File: config.mk
export PLATFORM = asap7
export DESIGN_NAME = router_dest_rx
export DESIGN_NICKNAME = d
export VERILOG_FILES = /design/src/rtl/router_dest_rx.sv
export SDC_FILE = /design/constraint.sdc
export NUM_CORES = 1
export LEC_CHECK = 0
export ABC_AREA = 1
export ABC_CLOCK_PERIOD_IN_PS = 520
export BUFFER_PORTS_ARGS = -buffer_cell BUFx2_ASAP7_75t_R
export CORE_UTILIZATION = 40
export CORNER = TC
export DETAILED_ROUTE_END_ITERATION = 10
export GPL_ROUTABILITY_DRIVEN = 0
export PLACE_DENSITY = 0.65
export SLEW_MARGIN = 20
export SYNTH_ARGS = -nofsm -noshare
export SYNTH_HDL_FRONTEND = slang
export SYNTH_SLANG_ARGS = --single-unit
File: constraint.sdc
# times in ps, capacitances in fF
create_clock -name clock -period 520 [get_ports clock]
set_input_delay 26 -clock clock [delete_from_list [all_inputs] [get_ports clock]]
set_output_delay 26 -clock clock [all_outputs]
set_load 2 [all_outputs]
File: src/rtl/router_dest_rx.sv
// Router destination receiver: reads header/payload/parity bytes from a channel
// FIFO, streams payload to a sink, and flags parity errors and stalled packets.
module router_dest_rx (
    input  logic       clock,
    input  logic       resetn,
    input  logic       valid_out,
    input  logic [7:0] data_out,
    input  logic       sink_ready,
    output logic       read_enb,
    output logic       byte_valid,
    output logic [7:0] byte_data,
    output logic [1:0] pkt_addr,
    output logic [5:0] pkt_len,
    output logic       pkt_done,
    output logic       parity_err,
    output logic       timeout,
    output logic [7:0] err_cnt,
    output logic       busy,
    output logic [1:0] state_dbg
);

    typedef enum logic [1:0] {
        IDLE     = 2'd0,
        HDR_WAIT = 2'd1,
        STREAM   = 2'd2
    } state_t;

    // FIFO handshake: read_enb is only ever raised while valid_out=1; the
    // requested byte is presented on data_out during the following cycle.

    state_t      state_q, state_d;
    logic        rd_pend_q, rd_pend_d;
    logic [6:0]  issue_q, issue_d;
    logic [6:0]  ret_q, ret_d;
    logic [7:0]  xor_q, xor_d;
    logic [4:0]  to_q, to_d;
    logic        byte_valid_q, byte_valid_d;
    logic [7:0]  byte_data_q, byte_data_d;
    logic [1:0]  pkt_addr_q, pkt_addr_d;
    logic [5:0]  pkt_len_q, pkt_len_d;
    logic        pkt_done_q, pkt_done_d;
    logic        parity_err_q, parity_err_d;
    logic        timeout_q, timeout_d;
    logic [7:0]  err_cnt_q, err_cnt_d;
    logic        rd;

    always_comb begin
        state_d      = state_q;
        rd           = 1'b0;
        issue_d      = issue_q;
        ret_d        = ret_q;
        xor_d        = xor_q;
        to_d         = to_q;
        byte_valid_d = 1'b0;
        byte_data_d  = byte_data_q;
        pkt_addr_d   = pkt_addr_q;
        pkt_len_d    = pkt_len_q;
        pkt_done_d   = 1'b0;
        parity_err_d = 1'b0;
        timeout_d    = 1'b0;
        err_cnt_d    = err_cnt_q;

        case (state_q)
            IDLE: begin
                if (valid_out) begin
                    rd      = 1'b1;
                    state_d = HDR_WAIT;
                end
            end
            HDR_WAIT: begin
                pkt_addr_d = data_out[1:0];
                pkt_len_d  = data_out[7:2];
                xor_d      = data_out;
                issue_d    = {1'b0, data_out[7:2]} + 7'd1;
                ret_d      = {1'b0, data_out[7:2]} + 7'd1;
                to_d       = 5'd0;
                state_d    = STREAM;
            end
            STREAM: begin
                rd = valid_out && sink_ready && (issue_q != 7'd0);
                if (rd) begin
                    issue_d = issue_q - 7'd1;
                end
                if (rd_pend_q) begin
                    if (ret_q > 7'd1) begin
                        byte_valid_d = 1'b1;
                        byte_data_d  = data_out;
                        xor_d        = xor_q ^ data_out;
                        ret_d        = ret_q - 7'd1;
                    end else begin
                        pkt_done_d   = 1'b1;
                        parity_err_d = (data_out != xor_q);
                        state_d      = IDLE;
                    end
                end
                // Only an empty FIFO counts toward abort; a stalled sink does not.
                if (rd || valid_out) begin
                    to_d = 5'd0;
                end else if (!rd_pend_q && (issue_q != 7'd0)) begin
                    if (to_q == 5'd31) begin
                        timeout_d = 1'b1;
                        to_d      = 5'd0;
                        state_d   = IDLE;
                    end else begin
                        to_d = to_q + 5'd1;
                    end
                end
            end
            default: state_d = IDLE;
        endcase

        if ((parity_err_d || timeout_d) && (err_cnt_q != 8'hFF)) begin
            err_cnt_d = err_cnt_q + 8'd1;
        end
    end

    assign rd_pend_d = rd;

    always_ff @(posedge clock or negedge resetn) begin
        if (!resetn) begin
            state_q      <= IDLE;
            rd_pend_q    <= 1'b0;
            issue_q      <= 7'd0;
            ret_q        <= 7'd0;
            xor_q        <= 8'd0;
            to_q         <= 5'd0;
            byte_valid_q <= 1'b0;
            byte_data_q  <= 8'd0;
            pkt_addr_q   <= 2'd0;
            pkt_len_q    <= 6'd0;
            pkt_done_q   <= 1'b0;
            parity_err_q <= 1'b0;
            timeout_q    <= 1'b0;
            err_cnt_q    <= 8'd0;
        end else begin
            state_q      <= state_d;
            rd_pend_q    <= rd_pend_d;
            issue_q      <= issue_d;
            ret_q        <= ret_d;
            xor_q        <= xor_d;
            to_q         <= to_d;
            byte_valid_q <= byte_valid_d;
            byte_data_q  <= byte_data_d;
            pkt_addr_q   <= pkt_addr_d;
            pkt_len_q    <= pkt_len_d;
            pkt_done_q   <= pkt_done_d;
            parity_err_q <= parity_err_d;
            timeout_q    <= timeout_d;
            err_cnt_q    <= err_cnt_d;
        end
    end

    // Strobe is combinational, so it is gated to drop the instant reset asserts.
    assign read_enb   = rd && resetn;
    assign byte_valid = byte_valid_q;
    assign byte_data  = byte_data_q;
    assign pkt_addr   = pkt_addr_q;
    assign pkt_len    = pkt_len_q;
    assign pkt_done   = pkt_done_q;
    assign parity_err = parity_err_q;
    assign timeout    = timeout_q;
    assign err_cnt    = err_cnt_q;
    assign busy       = (state_q != IDLE);
    assign state_dbg  = state_q;

endmodule

==> metrics.md, run 1 <==
| Metric | Value |
|---|---|
| Max Freq | approximately 2.6 GHz |
| Initial DRC count | 48 |
| Comb pwr share | approximately half |
| Routed Antenna Nets | 0 |
| GR Util M3 | 13.57% |
| Fin. max-slew vios | 0 |
| Cell area after synthesis | 52.68 µm² |
| Final WL | 955 µm |
| Synth top area share | 41.74% |
| Failing checks | negative hold slack |
| Root Driver | BUFx4 |
| Clk buf depth | 2 |
| Layout Area Growth over Synthesis | 19.15% |
| Setup bufs post-CTS | 0 |
| H-tree depth | 3 |
| Worst Max-Slew Pin Slew | 235.3 ps |
| Mean Syn Cell Area | about 0.13 µm² |
| First drt pass iteration count | 2 |
| Fillers | 695 |
| Diode count | 0 |
| Cell Rows | 42 |
| Vias in the first global route | 3418 |
| Num ports | 44 |
| WL per Instance | 1.610 µm |
| Reg2reg setup slack | 129 ps |
| Minimum clock period | 390.7 ps |
| Post-synth top cells | AO21x1 (59), NOR2x1 (59), DFFASRHQNx1 (58), INVx1 (56), NAND2x1 (29) |
| CTS hold repair buffers | 9 |
| Number of nets in the layout | between 500 and 600 |
| Outcome | finished, violations left |
| Port Buffers | 43 |
| Residual DRC | 0 |
| Switching pwr | 0.0002772 W |
| Post-CTS sizing | 0 |
| PD cells | 10890 nW/µm² |
| Crit path max fanout | 24 |
| Via-to-Cell Ratio | 6.116 |
| Post-DP HPWL | around 700 µm |
| Share of post-route cells with drive strength above 1 | around a quarter |
| Max-cap violations | 0 |
| Util after Layout | 48.35% |
| Die height | 13.48 µm |
| Hold slack | -5.875 ps |
| Switching share of power | 40.57% |
| Leakage Power | 40.77 nW |
| Final Hold Viols | 3 |
| Num CTS Buffers | 9 |
| Synth async-reset ratio | 100.0% |
| Seq cells post-synth | between 50 and 60 |
| Clk slew on worst S/H paths | between 20 and 25 ps |
| YS warnings | 1 |
| Clock power share | ~17% |
| Setup Total Neg Slack | 0 ps |
| Maximum vdd drop | 2801 µV |
| Die W | 13.48 µm |
| Sequential element share of the synthesized area | 41.74% |
| CTS sink cnt | 58 |
| Total grt overflow | 0 |
| CP endpoint kind | register |
| Worst-skew pair later-pin latency | 62 ps |
| Distinct cells, synth | 26 |
| Final-report setup violation count | 0 |
| Critical path arrival | 446 ps |
| Final period util | 75.14% |
| Critical path class | register to register |
| Largest cells by area after synthesis | DFFASRHQNx1 (42%), AO21x1 (9.8%), NOR2x1 (9.8%), NAND2x1 (4.8%), INVx1 (4.6%) |
| RSZ-0062 raised after global routing | no |
| Syn Inst Count | 391 |
| Die area | 181.6 µm² |
| Worst min path class | primary input to asynchronous set/reset pin |
| Internal power | 0.0004060 W |
| Core Area | 129.8 µm² |
| Vias | roughly 3600 |
| Relative slew margins | a little over a quarter |
| Req. time, crit path | 575 ps |
| Sequential power share | 33.8% |
| Starting Density | 40.58% |
| Total global-route track usage | 6.831% |
| GRT busiest layer | M2 |
| M4 Use GR | under 10% |
| Largest area contributor in the netlist | DFFASRHQNx1 |
| CP Launch Type | register |
| First-pass GRT wire length | 1589 µm |
| Largest net degree at the start of global routing | 59 |
| Clock skew | 4.391 ps |
| CTS tree | built |
| M2 Use GR | 15.45% |
| Ys flop type | DFFASRHQNx1 |
path summary, 6_finish.rpt:
check / from / end / cells past startpoint
max: state_dbg[1] / ret_q[1] / 8
min: resetn / to_q[4] / 2
max reg2reg: state_dbg[1] / ret_q[1] / 8
min reg2reg: issue_q[3] / issue_q[3] / 1
max in group asynchronous: resetn / xor_q[0] / 2
min in group clock: valid_out / state_dbg[0] / 3
cell usage in the layout (no fill, tap or decap), types with 6 or more instances in the layout:
cell type / count
AO21x1: 59
XOR2x2: 13
XNOR2x2: 8
AOI21x1: 9
NAND3x1: 10
OAI21x1: 16
DFFASRHQNx1: 58
AND2x2: 12
AND3x1: 10
NOR2x1: 59
BUFx4: 9
TIEHIx1: 58
INVx1: 56
NAND2x1: 29
OA21x2: 13
INVx2: 6
NAND2x2: 6
BUFx2: 55
stage by stage:
stage	instances	total power [W]	worst slack [ps]	instance area (µm²)
after floorplan	448	0.0005181	230.7	55.17
after global placement	568	0.0005660	139.1	60.19
after detailed placement	568	0.0005710	131.5	60.19
after CTS	593	0.0006872	129.4	62.77
after global routing	593	0.0007117	111.4	62.77
final	593	0.0006832	129.3	62.77
cell type report:
type	count	area [µm²]	area share, %
inverter	63	2.887	4.599
sequential	58	21.99	35.03
tap	84	2.449	3.902
clock buffer	16	1.925	3.066
tie	58	2.537	4.042
timing repair buffer	55	4.053	6.458
multi-input combinational	259	26.93	42.90
routing by layer:
metal | vias to the layer above | wire length, µm
M2 | 2029 | 384
M4 | 37 | 73
M1 | 1399 | -
M7 | - | 0
M5 | 0 | 26
M6 | 0 | 0
M3 | 162 | 470
flip-flops by register name, summed over array words and instances (netlist names):
register and count:
parity_err 1, xor_q 8, pkt_addr 2, ret_q 7, state_dbg 2, timeout 1, pkt_len 6, byte_data 8
err_cnt 8, pkt_done 1, issue_q 7, to_q 5, rd_pend_q 1, byte_valid 1
critical path: stages (launching register included):
cell and delay [ps]:
DFFASRHQNx1 83, INVx4 18, NAND2x2 43, NOR2x2 32, NAND2x2 54, NAND2x2 62, INVx1 46, AO21x1 28
OAI21x1 11
kinds of logic after synthesis:
family	count (synthesis)	synth area share, %
AOI/OAI and AO/OA	100	18.68
other	1	0.08303
xor gates and xnor gates	21	6.394
and+or+nand+nor	138	26.04
DFF	58	41.74
buffers and inverters	73	7.058
power by group through the flow:
stage / clock, W / combinational [W] / sequential (W)
after detailed placement: 0 / 0.000336 / 0.000235
after global routing: 0.000122 / 0.000355 / 0.000235
after global placement: 0 / 0.000333 / 0.000233
after CTS: 0.000117 / 0.000339 / 0.000231
after floorplan: 0 / 0.000289 / 0.000229
final: 0.000114 / 0.000338 / 0.000231
No activity file was read; power rests on OpenSTA's default activity.
==> inputs of run 2 (changes only) <==
- ABC_AREA: 1 -> 0
- ABC_CLOCK_PERIOD_IN_PS: 520 -> 330
- PLACE_DENSITY: 0.65 -> 0.67
- clock period: 520 -> 330 ps (I/O delays scaled with it)
==> metrics.md, run 2 <==
| Metric | Value |
|---|---|
| Worst min path class | primary input to asynchronous set/reset pin |
| Mean Syn Cell Area | 0.1402 µm² (+4.0%) |
| Ys flop type | DFFASRHQNx1 |
| Seq cells post-synth | 58 (unchanged) |
| Starting Density | 41.27% (+0.69 points) |
| Max-cap violations | 0 (unchanged) |
| Post-DP HPWL | 700.3 µm (+2.5%) |
| Total global-route track usage | 7.229% (+0.40 points) |
| Crit-path cells | AND4x1, NAND2x1, AO32x1, BUFx3, OAI21x1, AO22x1 |
| YS warnings | 1 (unchanged) |
| Largest cells by area after synthesis | DFFASRHQNx1 (45%), AO21x1 (6.2%), OA21x2 (5.0%), INVx1 (4.5%), OAI21x1 (4.5%) |
| Most common cell in the netlist | DFFASRHQNx1 |
| Num ports | 44 (unchanged) |
| Critical path class | register to register |
| Vias in the first global route | 3425 (+0.20%) |
| Reg2reg setup slack | 33 ps (-96 ps) |
| Die W | 13.11 µm (-2.7%) |
| Cell Rows | 40 (-4.8%) |
| Port Buffers | 43 (unchanged) |
| Largest family of logic cells by synthesized area | compound AO/OA/AOI/OAI gates |
| Root Driver | BUFx4 |
| H-tree depth | 3 (unchanged) |
| Die height | 13.11 µm (-2.7%) |
| Initial DRC count | 45 (-6.3%) |
| Area share of fa/ha/maj cells after synthesis | 0% (unchanged) |
| CTS sink cnt | 58 (unchanged) |
| Bufs and invs on worst path | 1 (-1) |
| Worst Max-Slew Pin Slew | 171.4 ps (-63.93 ps) |
| Setup Total Neg Slack | 0 ps (unchanged) |
| CP max-delay cell | DFFASRHQNx1 |
| Largest area contributor in the netlist | DFFASRHQNx1 |
| RSZ-0062 raised after global routing | no |
| Hold slack | 0.1797 ps (+6.054 ps) |
| Post-synthesis simple-gate area fraction | 17.41% (-8.6 points) |
| Cell area after synthesis | 49.34 µm² (-6.3%) |
| Total grt overflow | 0 (unchanged) |
| Share of post-route cells with drive strength above 1 | 31.99% (+5.3 points) |
| Util after Layout | 49.32% (+0.97 points) |
| Minimum clock period | 297.2 ps (-93.51 ps) |
| Top Family by Delay on Critical Path | compound AO/OA/AOI/OAI gates |
| PD cells | 19070 nW/µm² (+75%) |
| Sequential element share of the synthesized area | 44.56% (+2.8 points) |
| Diode count | 0 (unchanged) |
| CP Launch Type | register |
| Vias | 3587 (-1.1%) |
| Layout Area Growth over Synthesis | 19.50% |
| Core Area | 119.6 µm² (-7.9%) |
| Worst-skew pair later-pin latency | 64 ps (+2 ps) |
| CP endpoint kind | register |
| First-pass GRT wire length | 1573 µm (-1.0%) |
| Crit-path max cell delay | 68 ps (-15 ps) |
| Leakage Power | 40.57 nW (-0.47%) |
| Num CTS Buffers | 9 (unchanged) |
| Crit path max fanout | 8 (-67%) |
| Final WL | 952 µm (-0.31%) |
| Clk buf depth | 2 (unchanged) |
| WL per Instance | 1.725 µm (+7.1%) |
| Final Hold Viols | 0 (-3) |
| Syn Inst Count | 352 (-10%) |
| Fin. max-slew vios | 0 (unchanged) |
| First drt pass iteration count | 3 (+1) |
| Number of nets in the layout | 479 (-7.2%) |
| Max Freq | 3.365 GHz (+31%) |
| Clk slew on worst S/H paths | 23 ps (+2 ps) |
| Routed Antenna Nets | 0 (unchanged) |
| Via-to-Cell Ratio | 6.498 (+6.2%) |
| Commonest cells after routing, fill and taps aside | DFFASRHQNx1 (58), TIEHIx1 (58), BUFx2 (57) |
| DP Cell Count | 523 (-7.9%) |
| Non-filler cells in the finished layout | 552 (-6.9%) |
| Largest net degree at the start of global routing | 59 (unchanged) |
| Distinct cells, synth | 32 (+23%) |
| Req. time, crit path | 375 ps (-201 ps) |
| Xor/xnor share of the synthesized area | 6.324% (-0.070 points) |
| Final period util | 90.06% (+15 points) |
| Residual DRC | 0 (unchanged) |
| Critical path arrival | 342 ps (-104 ps) |
| Post-synth top cells | DFFASRHQNx1 (58), INVx1 (51), AO21x1 (35), OA21x2 (24), AND3x1 (21) |
| Clock skew | 5.024 ps (+0.6334 ps) |
| Outcome | finished, final reports clean |
| Final-report setup violation count | 0 (unchanged) |
| Die area | 171.8 µm² (-5.4%) |
| Synth async-reset ratio | 100.0% (unchanged) |
| Synth top area share | 44.56% (+2.8 points) |
| Maximum vdd drop | 8224 µV (+190%) |
| Complex-gate fraction of the synthesized area | 22.96% (+4.3 points) |
| Relative slew margins | 46.45% (+20 points) |
| Fillers | 655 (-5.8%) |
| CTS tree | built |
run 2: changes by cell type in the layout (fill, tap and decap cells not counted), moves of 11 or more:
cell | previous run | this run
XOR2x2 | 13 | 1
NAND2x1 | 29 | 11
AO21x1 | 59 | 35
OA21x2 | 13 | 24
AND3x1 | 10 | 21
NOR2x1 | 59 | 18
run 2: final cells by class:
class	instances	area [µm²]	area share, %
Clock buffer	10	0.9914	1.682
Clock inverter	6	0.5103	0.8655
Inverter	52	2.347	3.981
Multi-Input combinational cell	219	23.04	39.07
Sequential cell	58	21.99	37.29
Tap cell	80	2.333	3.956
Tie cell	58	2.537	4.303
Timing Repair Buffer	69	5.220	8.853
run 2: where the power goes:
part | internal (W) | leakage [nW] | total, W | switching, W
Clock | 0.0000603 | 1.73 | 0.000146 | 0.0000852
Combinational | 0.000278 | 28.9 | 0.000576 | 0.000297
Sequential | 0.000321 | 9.97 | 0.000403 | 0.0000816
Total | 0.000660 | 40.6 | 0.00112 | 0.000464
run 2: repair_timing:
action                                 CTS  global route
setup buffers                            0             0
gates resized for setup                  0             0
hold buffers                            13             0
endpoints found under the hold margin   14             0
run 2: layer usage:
metal	wire length (µm)	vias to the layer above	track usage (%)	part of all wire, %
M7	0	-	0	0
M6	0	0	0	0
M5	24	0	2.104	2.5
M4	90	26	2.416	9.5
M3	488	185	15.43	51
M2	349	2025	15.35	37
M1	-	1351	-	-
run 2: cell families after synthesis:
group	after synthesis
AO/OA/AOI/OAI	107
XOR/XNOR	19
AND/OR/NAND/NOR	93
flip-flops	58
buffers and inverters	74
other	1
run 2: worst reg2reg max path, delay by kind of cell, from the launching register on:
kind / cells / stage delay, ps
flip-flops: 1 / 68
buffers and inverters: 1 / 40
AO/OA/AOI/OAI: 3 / 93
AND/OR/NAND/NOR: 2 / 79
run 2: through the flow:
step / power [W] / instance area (µm²) / setup slack (ps)
floorplan: 0.0008711 / 51.83 / 44.32
global placement: 0.0009747 / 56.51 / 42.48
detailed placement: 0.0009831 / 56.51 / 36.76
CTS: 0.001128 / 58.96 / 31.02
global route: 0.001169 / 58.96 / 22.51
finish: 0.001124 / 58.96 / 32.79
run 2: path summary, 6_finish.rpt:
| check | start | to | cells after the start |
|---|---|---|---|
| max | issue_q[2] | issue_q[5] | 6 |
| min | resetn | byte_data[0] | 2 |
| max reg2reg | issue_q[2] | issue_q[5] | 6 |
| min reg2reg | ret_q[5] | ret_q[5] | 1 |
| max in group asynchronous | resetn | issue_q[4] | 2 |
| min in group clock | data_out[6] | byte_data[6] | 3 |
==> inputs of run 3 (changes only) <==
- CTS_BUF_LIST: not set -> BUFx16f_ASAP7_75t_R
- SKIP_LAST_GASP: not set -> 1
==> metrics.md, run 3 (synthesis gave the netlist of run 2 again) <==
| Metric | Value |
|---|---|
| Final-report setup violation count | 0 (unchanged) |
| CP endpoint kind | register |
| Num ports | 44 (unchanged) |
| Max-cap violations | 0 (unchanged) |
| Final WL | 951 µm (-0.11%) |
| Crit path launch | issue_q[2] |
| Clk slew on worst S/H paths | 10 ps (-13 ps) |
| Die W | 13.11 µm (unchanged) |
| Final period util | 89.67% (-0.39 points) |
| Root Driver | BUFx16f |
| Worst min path class | primary input to register |
| Vias | 3523 (-1.8%) |
| Reg2reg setup slack | 34 ps (about the same) |
| M3 WL post-DR | 490 µm (+0.41%) |
| Reg2reg path depth | 6 (unchanged) |
| Crit path max fanout | 8 (unchanged) |
| Routed Antenna Nets | 0 (unchanged) |
| Relative slew margins | 46.81% (+0.37 points) |
| Critical path class | register to register |
| Number of nets in the layout | 468 (-2.3%) |
| CTS hold repair buffers | 2 (-11) |
| Req. time, crit path | 357 ps (-18 ps) |
| First drt pass iteration count | 4 (+1) |
| Reg-to-Reg Start | issue_q[2] |
| Hold slack | 1.169 ps (+0.9894 ps) |
| Largest net degree at the start of global routing | 59 (unchanged) |
| Worst setup endpoint | issue_q[5] |
| Maximum vdd drop | 12720 µV (+55%) |
| CTS sink cnt | 58 (unchanged) |
| Total grt overflow | 0 (unchanged) |
| Via-to-Cell Ratio | 6.512 (+0.21%) |
| H-tree depth | 3 (unchanged) |
| Residual DRC | 0 (unchanged) |
| Minimum clock period | 295.9 ps (-1.287 ps) |
| DRT M2 WL | 346 µm (-0.86%) |
| Layout Area Growth over Synthesis | 21.81% |
| Outcome | finished, final reports clean |
| Clk buf depth | 2 (unchanged) |
| PD cells | 21330 nW/µm² (+12%) |
| RSZ-0062 raised after global routing | no |
| CTS tree | built |
| Reg-to-Reg End | issue_q[5] |
| Initial DRC count | 63 (+40%) |
| Starting Density | 41.27% (unchanged) |
| Worst-skew pair later-pin latency | 47 ps (-16 ps) |
| Clock skew | 3.868 ps (-1.156 ps) |
| Diode count | 0 (unchanged) |
| Die height | 13.11 µm (unchanged) |
| CP Launch Type | register |
| Port Buffers | 43 (unchanged) |
| First-pass GRT wire length | 1576 µm (+0.19%) |
| Setup Total Neg Slack | 0 ps (unchanged) |
| Fillers | 645 (-1.5%) |
| Critical path arrival | 323 ps (-19 ps) |
| Vias in the first global route | 3359 (-1.9%) |
| Fin. max-slew vios | 0 (unchanged) |
| Die area | 171.8 µm² (unchanged) |
| Post-CTS sizing | 0 (unchanged) |
| Max Freq | 3.379 GHz (+0.44%) |
| WL per Instance | 1.758 µm (+1.9%) |
| Commonest cells after routing, fill and taps aside | DFFASRHQNx1 (58), TIEHIx1 (58), INVx1 (52) |
| Share of post-route cells with drive strength above 1 | 30.15% (-1.8 points) |
| Core Area | 119.6 µm² (unchanged) |
| Final Hold Viols | 0 (unchanged) |
| Worst Max-Slew Pin Slew | 170.2 ps (-1.173 ps) |
| Total global-route track usage | 7.291% (+0.062 points) |
| Num CTS Buffers | 9 (unchanged) |
| M4 wire length | 89 µm (-1.1%) |
| Cell Rows | 40 (unchanged) |
| Setup bufs post-CTS | 0 (unchanged) |
| Leakage Power | 43.31 nW (+6.7%) |
| Post-DP HPWL | 700.3 µm (unchanged) |
[run 3: cell count changes in the layout (fill, tap and decap cells not counted), sizes merged]
cell / before / now
BUF: 79 / 67
INV: 58 / 59
[run 3: critical path, stage by stage, from the launching register on]
cell,delay (ps)
DFFASRHQNx1,64
AND4x1,58
NAND2x1,20
AO32x1,60
BUFx3,40
OAI21x1,9
AO22x1,22
[run 3: stage by stage]
stage | utilization (%) | instance area [µm²] | std cells | setup WS, ps | total power [W]
after global placement | 47.27 | 56.51 | 523 | 42.48 | 0.0009747
final | 50.27 | 60.10 | 541 | 34.08 | 0.001282
after detailed placement | 47.27 | 56.51 | 523 | 36.76 | 0.0009831
after floorplan | - | 51.83 | 409 | 44.32 | 0.0008711
after CTS | 50.27 | 60.10 | 541 | 36.10 | 0.001286
after global routing | 50.27 | 60.10 | 541 | 29.27 | 0.001329
[run 3: power by group]
group	total (W)	switching [W]	internal, W	leakage [nW]
clock network	0.000302	0.000106	0.000195	5.22
logic	0.000575	0.000298	0.000277	28.1
registers	0.000405	0.0000815	0.000324	9.97
total	0.00128	0.000486	0.000796	43.3
[run 3: area by class of cell]
cell class | instances | area [µm²] | area share (%)
flip-flops and latches | 58 | 21.99 | 36.58
well taps | 80 | 2.333 | 3.882
multi-input cells | 219 | 23.04 | 38.33
clock buffers | 9 | 2.887 | 4.803
inverters | 52 | 2.347 | 3.906
tie cells | 58 | 2.537 | 4.221
clock inverters | 7 | 0.5540 | 0.9219
repair buffers | 58 | 4.418 | 7.351
[run 3: worst min-delay path by stage]
stage                      from            to  slack (ps)  cells past startpoint
global placement      valid_out  state_dbg[0]          46                      2
detailed placement    valid_out  state_dbg[0]          46                      2
floorplan                resetn  byte_data[0]          -5                      0
CTS                 data_out[0]  byte_data[0]        0.03                      2
global route        data_out[0]  byte_data[0]           1                      2
finish              data_out[0]  byte_data[0]           1                      2
[run 3: metal layers]
layer  GRT usage (%)  vias up  share of wire, %
M1                 -     1329                 -
M2             15.50     1990                36
M3             15.50      178                52
M4             2.061       26               9.4
M5             2.568        0               2.6
M6                 0        0                 0
M7                 0        -                 0
